**config.mk**
```make
export PLATFORM = asap7
export DESIGN_NAME = ternary_mul_seq
export DESIGN_NICKNAME = d
export VERILOG_FILES = /design/src/rtl/ternary_mul_seq.sv
export SDC_FILE = /design/constraint.sdc
export NUM_CORES = 1
export LEC_CHECK = 0
export BUFFER_PORTS_ARGS = -buffer_cell BUFx2_ASAP7_75t_R
export CORE_ASPECT_RATIO = 2
export CORE_MARGIN = 1.2
export CORE_UTILIZATION = 50
export CORNER = TC
export CTS_CLUSTER_SIZE = 12
export DETAILED_ROUTE_END_ITERATION = 12
export PLACE_DENSITY = 0.76
export SKIP_CTS_REPAIR_TIMING = 1
export SLEW_MARGIN = 20
export SYNTH_ARGS = -nofsm -noshare
export SYNTH_HDL_FRONTEND = slang
export SYNTH_SLANG_ARGS = --single-unit
```
**constraint.sdc**
```tcl
# times in ps, capacitances in fF
create_clock -name clk -period 520 [get_ports clk]
set_clock_uncertainty 15 [all_clocks]
set_input_delay 78 -clock clk [delete_from_list [all_inputs] [get_ports clk]]
set_output_delay 78 -clock clk [all_outputs]
set_load 3 [all_outputs]
```
**src/rtl/ternary_mul_seq.sv**
```systemverilog
// Sequential balanced-ternary multiplier: drives a shared ADD/SUB ternary ALU
// with shift-and-add over WIDTH steps to form a 2*WIDTH-trit signed product.

package ternary_pkg;
  typedef logic [1:0] trit_t;
  localparam trit_t T_ZERO    = 2'b00;
  localparam trit_t T_POS     = 2'b01;
  localparam trit_t T_NEG     = 2'b10;
  localparam trit_t T_INVALID = 2'b11;
  localparam logic [2:0] OP_ADD = 3'b000;
  localparam logic [2:0] OP_SUB = 3'b001;
endpackage

module ternary_mul_seq
  import ternary_pkg::*;
#(
  parameter int unsigned WIDTH = 8
) (
  input  logic                     clk,
  input  logic                     rst_n,
  input  logic                     in_valid,
  output logic                     in_ready,
  input  trit_t [WIDTH-1:0]        in_a,
  input  trit_t [WIDTH-1:0]        in_b,
  output logic                     out_valid,
  input  logic                     out_ready,
  output trit_t [2*WIDTH-1:0]      out_prod,
  output logic                     out_err,
  output trit_t [WIDTH-1:0]        alu_a,
  output trit_t [WIDTH-1:0]        alu_b,
  output logic  [2:0]              alu_op,
  input  trit_t [WIDTH-1:0]        alu_result,
  input  trit_t                    alu_carry
);

  localparam int unsigned CW = (WIDTH > 1) ? $clog2(WIDTH) : 1;

  localparam logic [1:0] S_IDLE = 2'd0;
  localparam logic [1:0] S_CALC = 2'd1;
  localparam logic [1:0] S_DONE = 2'd2;

  logic [1:0]           state, state_nxt;
  trit_t [WIDTH-1:0]    mcand, mcand_nxt;
  trit_t [WIDTH-1:0]    p_hi, p_hi_nxt;
  trit_t [WIDTH-1:0]    p_lo, p_lo_nxt;
  logic [CW-1:0]        cnt, cnt_nxt;
  logic                 err, err_nxt;
  trit_t [2*WIDTH-1:0]  prod_nxt;
  logic                 oerr_nxt;
  trit_t [WIDTH-1:0]    sum;
  trit_t                carry;

  function automatic logic any_invalid(input trit_t [WIDTH-1:0] v);
    logic r;
    r = 1'b0;
    for (int i = 0; i < WIDTH; i++)
      if (v[i] == T_INVALID) r = 1'b1;
    return r;
  endfunction

  // Next-state, datapath and ALU drive; the ALU is only exercised in CALC
  always_comb begin
    state_nxt = state;
    mcand_nxt = mcand;
    p_hi_nxt  = p_hi;
    p_lo_nxt  = p_lo;
    cnt_nxt   = cnt;
    err_nxt   = err;
    prod_nxt  = out_prod;
    oerr_nxt  = out_err;
    alu_op    = OP_ADD;
    alu_a     = '0;
    alu_b     = '0;
    sum       = p_hi;
    carry     = T_ZERO;

    case (state)
      S_IDLE: begin
        if (in_valid) begin
          mcand_nxt = in_a;
          p_hi_nxt  = '0;
          p_lo_nxt  = in_b;
          cnt_nxt   = '0;
          err_nxt   = any_invalid(in_a) | any_invalid(in_b);
          state_nxt = S_CALC;
        end
      end
      S_CALC: begin
        // Invalid multiplier digits act as zero; err masks the product anyway
        if (p_lo[0] == T_POS || p_lo[0] == T_NEG) begin
          alu_op = (p_lo[0] == T_NEG) ? OP_SUB : OP_ADD;
          alu_a  = p_hi;
          alu_b  = mcand;
          sum    = alu_result;
          carry  = alu_carry;
        end
        p_hi_nxt = {carry, sum[WIDTH-1:1]};
        p_lo_nxt = {sum[0], p_lo[WIDTH-1:1]};
        cnt_nxt  = cnt + CW'(1);
        if (cnt == CW'(WIDTH - 1)) begin
          state_nxt = S_DONE;
          prod_nxt  = err ? '0 : {p_hi_nxt, p_lo_nxt};
          oerr_nxt  = err;
        end
      end
      S_DONE: begin
        if (out_ready) state_nxt = S_IDLE;
      end
      default: state_nxt = S_IDLE;
    endcase
  end

  always_ff @(posedge clk or negedge rst_n) begin
    if (!rst_n) begin
      state     <= S_IDLE;
      mcand     <= '0;
      p_hi      <= '0;
      p_lo      <= '0;
      cnt       <= '0;
      err       <= 1'b0;
      out_prod  <= '0;
      out_err   <= 1'b0;
      in_ready  <= 1'b1;
      out_valid <= 1'b0;
    end else begin
      state     <= state_nxt;
      mcand     <= mcand_nxt;
      p_hi      <= p_hi_nxt;
      p_lo      <= p_lo_nxt;
      cnt       <= cnt_nxt;
      err       <= err_nxt;
      out_prod  <= prod_nxt;
      out_err   <= oerr_nxt;
      in_ready  <= (state_nxt == S_IDLE);
      out_valid <= (state_nxt == S_DONE);
    end
  end

endmodule

```
==> results of run 1 <==
## how the worst max path moves through the flow
| stage | endpoint | slack (ps) | depth (start not counted) | from |
|---|---|---|---|---|
| floorplan | alu_a[0] | 212 | 5 | p_lo[1] |
| global placement | alu_a[9] | 103 | 5 | out_valid |
| detailed placement | alu_b[7] | 93 | 5 | out_valid |
| CTS | alu_b[7] | 20 | 5 | out_valid |
| global route | alu_b[7] | 7 | 5 | out_valid |
| finish | alu_a[7] | 21 | 5 | out_valid |
## worst max-delay path: stages (launching register included)
cell	delay, ps
DFFASRHQNx1_ASAP7_75t_R	99
AND2x2_ASAP7_75t_R	69
NAND2x1_ASAP7_75t_R	70
BUFx3_ASAP7_75t_R	54
NOR2x1_ASAP7_75t_R	16
BUFx2_ASAP7_75t_R	26
## state kept, by name, summed over array words and instances, names as in the netlist
signal     flops
out_prod      32
in_ready       1
err            1
out_valid      1
cnt            3
p_hi          16
state          1
p_lo          16
mcand         16
out_err        1
## kinds of logic after synthesis
kind of cell / after synthesis / synth area share
and+or+nand+nor: 109 / 0.151
buffers and inverters: 88 / 0.0853
DFF: 88 / 0.515
AOI/OAI and AO/OA: 134 / 0.245
xor gates and xnor gates: 1 / 0.00248
other: 2 / 0.00135
## synthesized netlist by cell type (2+ instances only)
master                   instances  area share
DFFASRHQNx1_ASAP7_75t_R         88        0.51
INVx1_ASAP7_75t_R               53       0.036
NOR2x1_ASAP7_75t_R              46       0.062
OAI22x1_ASAP7_75t_R             32       0.072
OR3x1_ASAP7_75t_R               29       0.039
OA21x2_ASAP7_75t_R              21       0.033
OAI21x1_ASAP7_75t_R             20       0.036
AO21x1_ASAP7_75t_R              19       0.026
NAND2x1_ASAP7_75t_R             19       0.026
BUFx2_ASAP7_75t_R               17       0.019
OA211x2_ASAP7_75t_R             16       0.029
AOI21x1_ASAP7_75t_R             14       0.025
BUFx3_ASAP7_75t_R               10       0.014
AO22x1_ASAP7_75t_R               8       0.016
AND3x1_ASAP7_75t_R               7      0.0095
BUFx6f_ASAP7_75t_R               3      0.0068
AO221x1_ASAP7_75t_R              2      0.0045
AO32x1_ASAP7_75t_R               2      0.0036
BUFx4f_ASAP7_75t_R               2      0.0036
NAND2x2_ASAP7_75t_R              2      0.0045
OR4x1_ASAP7_75t_R                2      0.0032
## report_power, final
| part | internal (uW) | switching, uW | leakage [uW] |
|---|---|---|---|
| combinational | 244 | 342 | 0.0341 |
| sequential | 302 | 84.0 | 0.0144 |
| clock | 64.3 | 64.6 | 0.00238 |
## per-layer routing
layer / global-route usage / up-vias
M1: - / 1719
M2: 0.177 / 2567
M3: 0.205 / 341
M4: 0.0308 / 75
M5: 0.0332 / 0
M6: 0 / 0
M7: 0 / -
## area by class of cell
cell class | count | area, sq um
Clock buffer | 14 | 1.78
Clock inverter | 1 | 0.0729
Fill cell | 728 | 46.9
Inverter | 55 | 2.48
Multi-Input combinational cell | 244 | 25.8
Sequential cell | 88 | 33.4
Tap cell | 118 | 3.44
Tie cell | 90 | 3.94
Timing Repair Buffer | 128 | 9.51
## metrics by stage
step	setup slack, ps	util
after floorplan	212	-
after global placement	103	0.617
after detailed placement	93.3	0.617
after CTS	19.5	0.631
after global routing	6.81	0.631
final	20.6	0.631
==> metrics.txt, run 1 <==
# TYPE chip_impl_metric gauge
chip_impl_metric{name="detail_route.wirelength.m2",unit="um"} 443
chip_impl_metric{name="dr_wl_m3",unit="um"} 777
chip_impl_metric{name="cts-htree-levels",unit=""} 3
chip_impl_metric{name="stdcell_count",unit=""} 738
chip_impl_metric{name="die-height",unit="um"} 18.5
chip_impl_metric{name="finalMaxSlewViolations",unit=""} 0
chip_impl_metric{name="drive_above_1_share",unit=""} 0.302
chip_impl_metric{name="reg2regPathDepth",unit=""} 4
chip_impl_info{name="cts-root-buf",value="BUFx4_ASAP7_75t_R"} 1
chip_impl_metric{name="grt_use_total",unit=""} 0.0916
chip_impl_metric{name="slew-limit-headroom",unit=""} 0.424
chip_impl_metric{name="cts_made_buffers",unit=""} 9
chip_impl_metric{name="clock_network_latency_to_the_later_pin_of_the_worst_skew_pair",unit="ps"} 65
chip_impl_metric{name="yosysSeqAreaShare",unit=""} 0.515
chip_impl_metric{name="drt_pass1_iterations",unit=""} 3
chip_impl_metric{name="number_of_global_route_vias_before_repair",unit=""} 4503
chip_impl_metric{name="setup_viol",unit=""} 0
chip_impl_metric{name="synth.avg_cell_area",unit="sq um"} 0.154
chip_impl_info{name="cts_tree",value="built"} 1
chip_impl_metric{name="fmax",unit="MHz"} 2000
chip_impl_metric{name="mappedNetlistArea",unit="sq um"} 64.8
chip_impl_metric{name="max-vdd-ir-drop",unit="uV"} 4450
chip_impl_metric{name="grt_remaining_overflow",unit=""} 0
chip_impl_metric{name="wl_m4",unit="um"} 135
chip_impl_metric{name="powerDensity",unit="mW/mm^2"} 13700
chip_impl_metric{name="leakage_power_of_the_design",unit="uW"} 0.0509
chip_impl_metric{name="initial_core_util",unit=""} 0.509
chip_impl_metric{name="global_route_wire_length_before_repair",unit="um"} 2270
chip_impl_info{name="worstSetupStartpointType",value="flip-flop"} 1
chip_impl_info{name="layout.cells.most_common_list",value="BUFx2_ASAP7_75t_R, DFFASRHQNx1_ASAP7_75t_R, TIEHIx1_ASAP7_75t_R"} 1
chip_impl_info{name="timing.hold.worst.class",value="in -> async"} 1
chip_impl_metric{name="fp-row-count",unit=""} 59
chip_impl_info{name="run_status",value="finished, final reports clean"} 1
chip_impl_metric{name="diodes",unit=""} 0
chip_impl_metric{name="postLayoutCellArea",unit="sq um"} 80.4
chip_impl_metric{name="fin_crit",unit="ps"} 499
chip_impl_metric{name="finalHoldViolCount",unit=""} 0
chip_impl_metric{name="detail_route.wirelength",unit="um"} 1420
chip_impl_metric{name="placedCellCount",unit=""} 723
chip_impl_metric{name="area_delta_synth_final",unit="%"} 24.1
chip_impl_metric{name="post-dp-hpwl",unit="um"} 1100
chip_impl_metric{name="setup.reg_to_reg.worst_slack",unit="ps"} 196
chip_impl_info{name="most_used_dff_post_synth",value="DFFASRHQNx1_ASAP7_75t_R"} 1
chip_impl_metric{name="wl_per_cell",unit="um"} 1.93
chip_impl_metric{name="totalPowerFinal",unit="uW"} 1100
chip_impl_metric{name="finalSetupTns",unit="ps"} 0
chip_impl_metric{name="timing.hold.ws",unit="ps"} 12.6
chip_impl_metric{name="drt-initial-drc-count",unit=""} 131
chip_impl_info{name="r2r_end",value="out_prod[7]"} 1
chip_impl_metric{name="core_region_area",unit="sq um"} 127
chip_impl_metric{name="routed-via-count",unit=""} 4702
chip_impl_metric{name="antenna_violating_nets_post_route",unit=""} 0
chip_impl_metric{name="nets",unit=""} 670
chip_impl_info{name="reg2reg_from",value="out_valid"} 1
chip_impl_info{name="cp-end-kind",value="primary output"} 1
chip_impl_metric{name="cts_buffer_depth",unit=""} 2
chip_impl_metric{name="grt_start_max_net_pins",unit=""} 56
chip_impl_metric{name="post_dp_cell_area",unit="sq um"} 78.5
chip_impl_metric{name="cts.sinks",unit=""} 88
chip_impl_info{name="crit_type",value="reg -> out"} 1
chip_impl_metric{name="worst_path_arrival_time",unit="ps"} 406
chip_impl_metric{name="post_synth_inst_count",unit=""} 422
chip_impl_info{name="rsz0062_at_grt",value="false"} 1
chip_impl_metric{name="yosys_register_bits",unit=""} 88
chip_impl_metric{name="critical_path.max_fanout",unit=""} 26
chip_impl_metric{name="design.die.area",unit="sq um"} 193
chip_impl_metric{name="rd_place_congestion",unit=""} 0.545
chip_impl_info{name="top_sig_layer",value="M5"} 1
chip_impl_metric{name="die_boundary_width",unit="um"} 10.4
chip_impl_metric{name="detail_route.vias_per_cell",unit=""} 6.37
chip_impl_metric{name="synth-warning-count",unit=""} 1
chip_impl_metric{name="tightestPinTransition",unit="ps"} 184
chip_impl_metric{name="io-pin-count",unit=""} 124
chip_impl_metric{name="buffer_ports.inserted",unit=""} 121
chip_impl_metric{name="cts.clk_slew.worst_paths",unit="ps"} 26
chip_impl_metric{name="max-cap-violations",unit=""} 0
chip_impl_metric{name="fin_crit_sh",unit=""} 0.960
chip_impl_metric{name="synth_cell_types",unit=""} 31
chip_impl_metric{name="async_reset_ff_frac",unit=""} 1.00
chip_impl_metric{name="drc",unit=""} 0
chip_impl_info{name="layout.cells.most_common",value="BUFx2_ASAP7_75t_R"} 1
chip_impl_metric{name="required",unit="ps"} 427
No activity file was read; power rests on OpenSTA's default activity.
==> run 2: changes to the inputs <==
Settings changed: RECOVER_POWER from default to 50.
==> run 2 against run 1 <==
  * Worst hold slack gained 4.2 ps
  * Combinational power about the same
  * Routed wire length unchanged
  * Clock power about the same
  * Setup slack better by 0.44 ps
  * Via count decreased by 0.26%
  * Fmax about the same
  * Sequential power hardly changed
  * Sequential cell count unchanged
==> metrics.txt, run 2 (synthesized netlist as in run 1, its figures left out) <==
# TYPE chip_impl_metric gauge
chip_impl_info{name="timing.hold.worst.class",value="in -> reg"} 1
chip_impl_metric{name="max-vdd-ir-drop",unit="uV"} 4450
chip_impl_metric{name="drive_above_1_share",unit=""} 0.302
chip_impl_metric{name="grt_use_total",unit=""} 0.0916
chip_impl_metric{name="setup_viol",unit=""} 0
chip_impl_metric{name="number_of_global_route_vias_before_repair",unit=""} 4503
chip_impl_metric{name="cts-htree-levels",unit=""} 3
chip_impl_info{name="worstHoldStart",value="in_a[15]"} 1
chip_impl_info{name="rsz0062_at_grt",value="false"} 1
chip_impl_metric{name="max_stage_delay",unit="ps"} 99
chip_impl_info{name="cp-end-kind",value="primary output"} 1
chip_impl_metric{name="clock_network_latency_to_the_later_pin_of_the_worst_skew_pair",unit="ps"} 64
chip_impl_metric{name="stdcell_count",unit=""} 738
chip_impl_metric{name="routed-via-count",unit=""} 4690
chip_impl_info{name="layout.cells.most_common_list",value="BUFx2_ASAP7_75t_R, DFFASRHQNx1_ASAP7_75t_R, TIEHIx1_ASAP7_75t_R"} 1
chip_impl_metric{name="rd_place_congestion",unit=""} 0.545
chip_impl_metric{name="cts_buffer_depth",unit=""} 2
chip_impl_metric{name="finish.utilization",unit=""} 0.631
chip_impl_metric{name="critical_path.max_fanout",unit=""} 26
chip_impl_metric{name="worst_path_arrival_time",unit="ps"} 406
chip_impl_metric{name="antenna_violating_nets_post_route",unit=""} 0
chip_impl_metric{name="largest_reg_flops",unit=""} 32
chip_impl_info{name="cts_tree",value="built"} 1
chip_impl_metric{name="fp-row-count",unit=""} 59
chip_impl_metric{name="post-dp-hpwl",unit="um"} 1100
chip_impl_info{name="layout.cells.most_common",value="BUFx2_ASAP7_75t_R"} 1
chip_impl_metric{name="required",unit="ps"} 427
chip_impl_metric{name="fin_crit_sh",unit=""} 0.959
chip_impl_metric{name="die-height",unit="um"} 18.5
chip_impl_metric{name="design.die.area",unit="sq um"} 193
chip_impl_metric{name="timing.hold.ws",unit="ps"} 16.7
chip_impl_info{name="run_status",value="finished, final reports clean"} 1
chip_impl_metric{name="nets",unit=""} 670
chip_impl_metric{name="detail_route.vias_per_cell",unit=""} 6.36
chip_impl_metric{name="finalSetupTns",unit="ps"} 0
chip_impl_info{name="largest_register",value="out_prod"} 1
chip_impl_metric{name="die_boundary_width",unit="um"} 10.4
chip_impl_metric{name="drt-initial-drc-count",unit=""} 153
chip_impl_metric{name="finalMaxSlewViolations",unit=""} 0
chip_impl_metric{name="leakage_power_of_the_design",unit="uW"} 0.0508
chip_impl_metric{name="finalHoldViolCount",unit=""} 0
chip_impl_metric{name="cts_made_buffers",unit=""} 9
chip_impl_info{name="crit_chain",value="AND2x2 -> NAND2x1 -> BUFx3 -> NOR2x1 -> BUFx2"} 1
chip_impl_metric{name="initial_core_util",unit=""} 0.509
chip_impl_metric{name="placedCellCount",unit=""} 723
chip_impl_metric{name="grt_remaining_overflow",unit=""} 0
chip_impl_metric{name="area_delta_synth_final",unit="%"} 24.0
chip_impl_metric{name="tightestPinTransition",unit="ps"} 250
chip_impl_info{name="reg2reg_from",value="state[0]"} 1
chip_impl_metric{name="cts.clk_slew.worst_paths",unit="ps"} 25
chip_impl_metric{name="powerDensity",unit="mW/mm^2"} 13700
chip_impl_info{name="crit_type",value="reg -> out"} 1
chip_impl_metric{name="slew-limit-headroom",unit=""} 0.220
chip_impl_metric{name="core_region_area",unit="sq um"} 127
chip_impl_metric{name="nFillCells",unit=""} 727
chip_impl_metric{name="grt_start_max_net_pins",unit=""} 56
chip_impl_metric{name="wl_per_cell",unit="um"} 1.93
chip_impl_info{name="worst_path_dominant_cell_family",value="simple AND/OR/NAND/NOR gates"} 1
chip_impl_metric{name="diodes",unit=""} 0
chip_impl_info{name="cp-startpoint",value="out_valid"} 1
chip_impl_info{name="worstSetupStartpointType",value="flip-flop"} 1
chip_impl_metric{name="drc",unit=""} 0
chip_impl_metric{name="io-pin-count",unit=""} 124
chip_impl_metric{name="detail_route.wirelength",unit="um"} 1420
chip_impl_metric{name="buffer_ports.inserted",unit=""} 121
chip_impl_metric{name="fmax",unit="MHz"} 2000
chip_impl_metric{name="timing.critical_path.buf_inv",unit=""} 2
chip_impl_metric{name="cts.sinks",unit=""} 88
chip_impl_metric{name="fin_crit",unit="ps"} 499
chip_impl_metric{name="max-cap-violations",unit=""} 0
chip_impl_metric{name="drt_pass1_iterations",unit=""} 3
chip_impl_info{name="cts-root-buf",value="BUFx4_ASAP7_75t_R"} 1
chip_impl_info{name="worst_path_max_delay_cell",value="DFFASRHQNx1_ASAP7_75t_R"} 1
chip_impl_metric{name="global_route_wire_length_before_repair",unit="um"} 2270
==> run 2: changes by cell type in the layout (fill, tap and decap cells not counted) <==
| cell | delta |
|---|---|
| BUFx2_ASAP7_75t_R | +3 |
| BUFx3_ASAP7_75t_R | -3 |
==> run 2: final timing paths <==
kind / cells past startpoint / slack [ps] / endpoint
worst max-delay path: 5 / 21 / alu_b[7]
worst min-delay path: 2 / 17 / mcand[15]
worst max register to register: 6 / 192 / err
worst min register to register: 1 / 41 / out_prod[25]
max in group asynchronous: 2 / 277 / out_prod[2]
min in group asynchronous: 1 / 39 / p_hi[7]
==> run 2: metal layers <==
layer | up-vias | global-route usage | wire length [um]
M1 | 1719 | - | -
M2 | 2564 | 0.177 | 442
M3 | 330 | 0.205 | 776
M4 | 77 | 0.0308 | 135
M5 | 0 | 0.0332 | 68
M6 | 0 | 0 | 0
M7 | - | 0 | 0
==> run 2: area by class of cell <==
type,instances,area [sq um],area share
Sequential cell,88,33.4,0.415
Tie cell,90,3.94,0.0490
Multi-Input combinational cell,244,25.8,0.321
Clock buffer,14,1.78,0.0221
Timing Repair Buffer,128,9.46,0.118
Tap cell,118,3.44,0.0428
Clock inverter,1,0.0729,0.000907
Inverter,55,2.48,0.0308
==> run 2: metrics by stage <==
stage	total power (uW)	setup slack, ps	cell area (sq um)
global placement	972	103	78.5
finish	1100	21.1	80.4
CTS	1110	19.5	80.4
floorplan	872	212	68.6
global route	1140	6.81	80.4
detailed placement	980	93.3	78.5
==> run 2: where the power goes <==
group	leakage (uW)	switching [uW]	internal (uW)	total, uW
registers	0.0144	84.0	302	386
logic	0.0340	342	244	586
clock network	0.00238	64.6	64.3	129
total	0.0508	491	611	1100
==> run 3: changes to the inputs <==
Settings changed: ABC_AREA from default to 1, CORE_UTILIZATION 50 to 30, PLACE_DENSITY 0.76 to default.
==> run 3 against run 2 <==
  * Power rose by 4.4%
  * Worst hold slack lost 0.35 ps
  * Largest cell class unchanged
  * Sequential share of layout area is 0.48 points lower
  * Fmax up 11%
  * Synthesized cell count down 4.0%
  * Die area grew 52%
  * Synthesized area down 0.86%
  * First-iteration DRC count decreased by 20%
  * Setup slack better by 50 ps
==> metrics.txt, run 3 <==
# TYPE chip_impl_metric gauge
chip_impl_info{name="run_status",value="finished, final reports clean"} 1
chip_impl_metric{name="drive_above_1_share",unit=""} 0.251
chip_impl_info{name="layout.cells.most_common",value="BUFx2_ASAP7_75t_R"} 1
chip_impl_metric{name="finalMaxSlewViolations",unit=""} 0
chip_impl_metric{name="drc",unit=""} 0
chip_impl_info{name="most_used_standard_cells_in_the_synthesized_netlist",value="DFFASRHQNx1_ASAP7_75t_R, NOR2x1_ASAP7_75t_R, OAI22x1_ASAP7_75t_R, INVx1_ASAP7_75t_R, NAND2x1_ASAP7_75t_R"} 1
chip_impl_info{name="layout.cells.most_common_list",value="BUFx2_ASAP7_75t_R, DFFASRHQNx1_ASAP7_75t_R, TIEHIx1_ASAP7_75t_R"} 1
chip_impl_metric{name="cts_made_buffers",unit=""} 9
chip_impl_info{name="timing.hold.worst.class",value="in -> reg"} 1
chip_impl_metric{name="grt_use_m4",unit=""} 0.0246
chip_impl_metric{name="max-vdd-ir-drop",unit="uV"} 4330
chip_impl_metric{name="initial_core_util",unit=""} 0.305
chip_impl_metric{name="global_route_wire_length_before_repair",unit="um"} 2320
chip_impl_metric{name="leakage_power_of_the_design",unit="uW"} 0.0490
chip_impl_info{name="most_used_dff_post_synth",value="DFFASRHQNx1_ASAP7_75t_R"} 1
chip_impl_metric{name="cts-htree-levels",unit=""} 3
chip_impl_metric{name="detail_route.vias_per_cell",unit=""} 5.80
chip_impl_metric{name="gr-usage-m3",unit=""} 0.113
chip_impl_metric{name="largest_reg_flops",unit=""} 32
chip_impl_info{name="worst_path_max_delay_cell",value="DFFASRHQNx1_ASAP7_75t_R"} 1
chip_impl_metric{name="timing.hold.ws",unit="ps"} 16.4
chip_impl_info{name="cell_type_contributing_the_most_total_cell_area_after_synthesis",value="DFFASRHQNx1_ASAP7_75t_R"} 1
chip_impl_info{name="busiest_layer",value="M2"} 1
chip_impl_info{name="largest_register",value="out_prod"} 1
chip_impl_metric{name="synth-warning-count",unit=""} 1
chip_impl_metric{name="nets",unit=""} 659
chip_impl_metric{name="area_delta_synth_final",unit="%"} 26.5
chip_impl_metric{name="yosysSeqAreaShare",unit=""} 0.519
chip_impl_metric{name="cts.clk_slew.worst_paths",unit="ps"} 29
chip_impl_metric{name="drt-initial-drc-count",unit=""} 122
chip_impl_metric{name="mappedNetlistArea",unit="sq um"} 64.2
chip_impl_info{name="synthTopCellsByArea",value="DFFASRHQNx1_ASAP7_75t_R, OAI22x1_ASAP7_75t_R, NOR2x1_ASAP7_75t_R"} 1
chip_impl_metric{name="cts.sinks",unit=""} 88
chip_impl_metric{name="timing.critical_path.buf_inv",unit=""} 3
chip_impl_metric{name="post-dp-hpwl",unit="um"} 1100
chip_impl_metric{name="setup_viol",unit=""} 0
chip_impl_metric{name="finalSetupTns",unit="ps"} 0
chip_impl_metric{name="routed-via-count",unit=""} 4420
chip_impl_metric{name="synth.avg_cell_area",unit="sq um"} 0.159
chip_impl_metric{name="nFillCells",unit=""} 1105
chip_impl_metric{name="buffer_ports.inserted",unit=""} 121
chip_impl_metric{name="diodes",unit=""} 0
chip_impl_metric{name="powerDensity",unit="mW/mm^2"} 14100
chip_impl_info{name="crit_chain",value="INVx4 -> NOR2x1 -> NAND2x1 -> BUFx6f -> NOR2x1 -> BUFx2"} 1
chip_impl_metric{name="drt_pass1_iterations",unit=""} 3
chip_impl_metric{name="async_reset_ff_frac",unit=""} 1.00
chip_impl_metric{name="grt_remaining_overflow",unit=""} 0
chip_impl_metric{name="required",unit="ps"} 427
chip_impl_metric{name="fp-row-count",unit=""} 76
chip_impl_metric{name="tightestPinTransition",unit="ps"} 300
chip_impl_metric{name="multi_input_area",unit="sq um"} 26.0
chip_impl_metric{name="number_of_global_route_vias_before_repair",unit=""} 4161
chip_impl_metric{name="sequential_cell_area",unit="sq um"} 33.4
chip_impl_metric{name="synth_cell_types",unit=""} 25
chip_impl_metric{name="worst_path_arrival_time",unit="ps"} 356
chip_impl_metric{name="finalHoldViolCount",unit=""} 0
chip_impl_metric{name="yosys_register_bits",unit=""} 88
chip_impl_metric{name="fin_crit",unit="ps"} 449
chip_impl_metric{name="clock_network_latency_to_the_later_pin_of_the_worst_skew_pair",unit="ps"} 65
chip_impl_metric{name="die_boundary_width",unit="um"} 12.7
chip_impl_metric{name="rd_place_congestion",unit=""} 0.558
chip_impl_metric{name="post_synth_inst_count",unit=""} 405
chip_impl_metric{name="max_stage_delay",unit="ps"} 85
chip_impl_metric{name="core_region_area",unit="sq um"} 211
chip_impl_info{name="yosys.cell_count.top_type",value="DFFASRHQNx1_ASAP7_75t_R"} 1
chip_impl_info{name="cts-root-buf",value="BUFx4_ASAP7_75t_R"} 1
chip_impl_metric{name="wl_per_cell",unit="um"} 1.98
chip_impl_info{name="worst_path_dominant_cell_family",value="simple AND/OR/NAND/NOR gates"} 1
chip_impl_metric{name="cts_buffer_depth",unit=""} 2
chip_impl_metric{name="design.die.area",unit="sq um"} 294
chip_impl_info{name="worstSetupStartpointType",value="flip-flop"} 1
chip_impl_metric{name="io-pin-count",unit=""} 124
chip_impl_metric{name="synth.top_cell.area_share",unit=""} 0.519
chip_impl_info{name="crit_type",value="reg -> out"} 1
chip_impl_metric{name="grt.m2_usage",unit=""} 0.150
chip_impl_info{name="rsz0062_at_grt",value="false"} 1
chip_impl_metric{name="critical_path.max_fanout",unit=""} 30
chip_impl_info{name="cp-end-kind",value="primary output"} 1
chip_impl_metric{name="fin_crit_sh",unit=""} 0.863
chip_impl_metric{name="antenna_violating_nets_post_route",unit=""} 0
chip_impl_metric{name="grt_use_total",unit=""} 0.0620
chip_impl_metric{name="max-cap-violations",unit=""} 0
chip_impl_info{name="timing.critical_path.mode_cell",value="NOR2x1_ASAP7_75t_R"} 1
chip_impl_metric{name="die-height",unit="um"} 23.1
chip_impl_info{name="cts_tree",value="built"} 1
chip_impl_metric{name="detail_route.wirelength",unit="um"} 1510
chip_impl_metric{name="slew-limit-headroom",unit=""} 0.0633
chip_impl_metric{name="fmax",unit="MHz"} 2230
chip_impl_metric{name="grt_start_max_net_pins",unit=""} 66
-- run 3: cell count changes after synthesis, sizes merged, moves of 4 or more --
cell,delta
AO21,+16
AO22,-8
AOI21,-11
AOI22,+4
BUF,-6
INV,-8
NAND2,+17
NOR2,+23
OA21,-20
OA211,-16
OAI21,-4
OAI22,+32
OR3,-28
-- run 3: metal layers --
layer	routed length, um	up-vias	part of all wire
M7	0	-	0
M6	0	0	0
M5	45	0	0.030
M4	170	41	0.11
M3	671	271	0.45
M2	617	2454	0.41
M1	-	1654	-
-- run 3: area by class of cell --
cell class                 count  share of cell area
clock buffer                  13              0.0210
tie                           90              0.0484
inverter                      47              0.0267
timing repair buffer         128               0.116
sequential                    88               0.410
multi-input combinational    241               0.320
clock inverter                 3             0.00287
tap                          152              0.0545
-- run 3: tightest hold or removal path, delay by kind of cell --
kind                   cells  cell delay (ps)
AO/OA/AOI/OAI              1                8
AND/OR/NAND/NOR            1               11
buffers and inverters      1               17
-- run 3: cells by family (layout without fill, tap and decap cells) --
kind of cell / count (synthesis) / in the layout / synth area share
other cells: 2 / 90 / 0.00136
xor+xnor: 3 / 3 / 0.00749
flops: 88 / 88 / 0.519
simple gates: 113 / 113 / 0.157
compound gates: 125 / 125 / 0.242
buf+inv: 74 / 191 / 0.0735
-- run 3: report_power, final --
| part | internal (uW) | switching, uW | leakage, uW |
|---|---|---|---|
| Combinational | 232 | 384 | 0.0318 |
| Clock | 64.1 | 67.4 | 0.00249 |
| Sequential | 311 | 90.3 | 0.0146 |
| Total | 607 | 542 | 0.0490 |
-- run 3: worst paths after layout --
| check | start | end | slack [ps] | cells after the start |
|---|---|---|---|---|
| hold reg to reg | out_prod[24] | out_prod[24] | 42 | 1 |
| setup / recovery | out_valid | alu_a[9] | 71 | 6 |
| setup reg to reg | out_valid | out_err | 126 | 6 |
| min in group asynchronous | rst_n | out_prod[24] | 52 | 1 |
| max in group asynchronous | rst_n | state[0] | 264 | 2 |
| hold / removal | in_b[4] | p_lo[4] | 16 | 3 |
-- run 3: metrics by stage --
stage / setup WS, ps / cell area (sq um) / power, uW / std cells / utilization
final: 71.1 / 81.3 / 1150 / 762 / 0.386
after detailed placement: 150 / 79.5 / 1030 / 746 / 0.377
after global routing: 50.0 / 81.3 / 1200 / 762 / 0.386
after floorplan: 198 / 68.1 / 896 / 493 / -
after CTS: 90.3 / 81.4 / 1160 / 762 / 0.387
after global placement: 152 / 79.5 / 1030 / 746 / 0.377
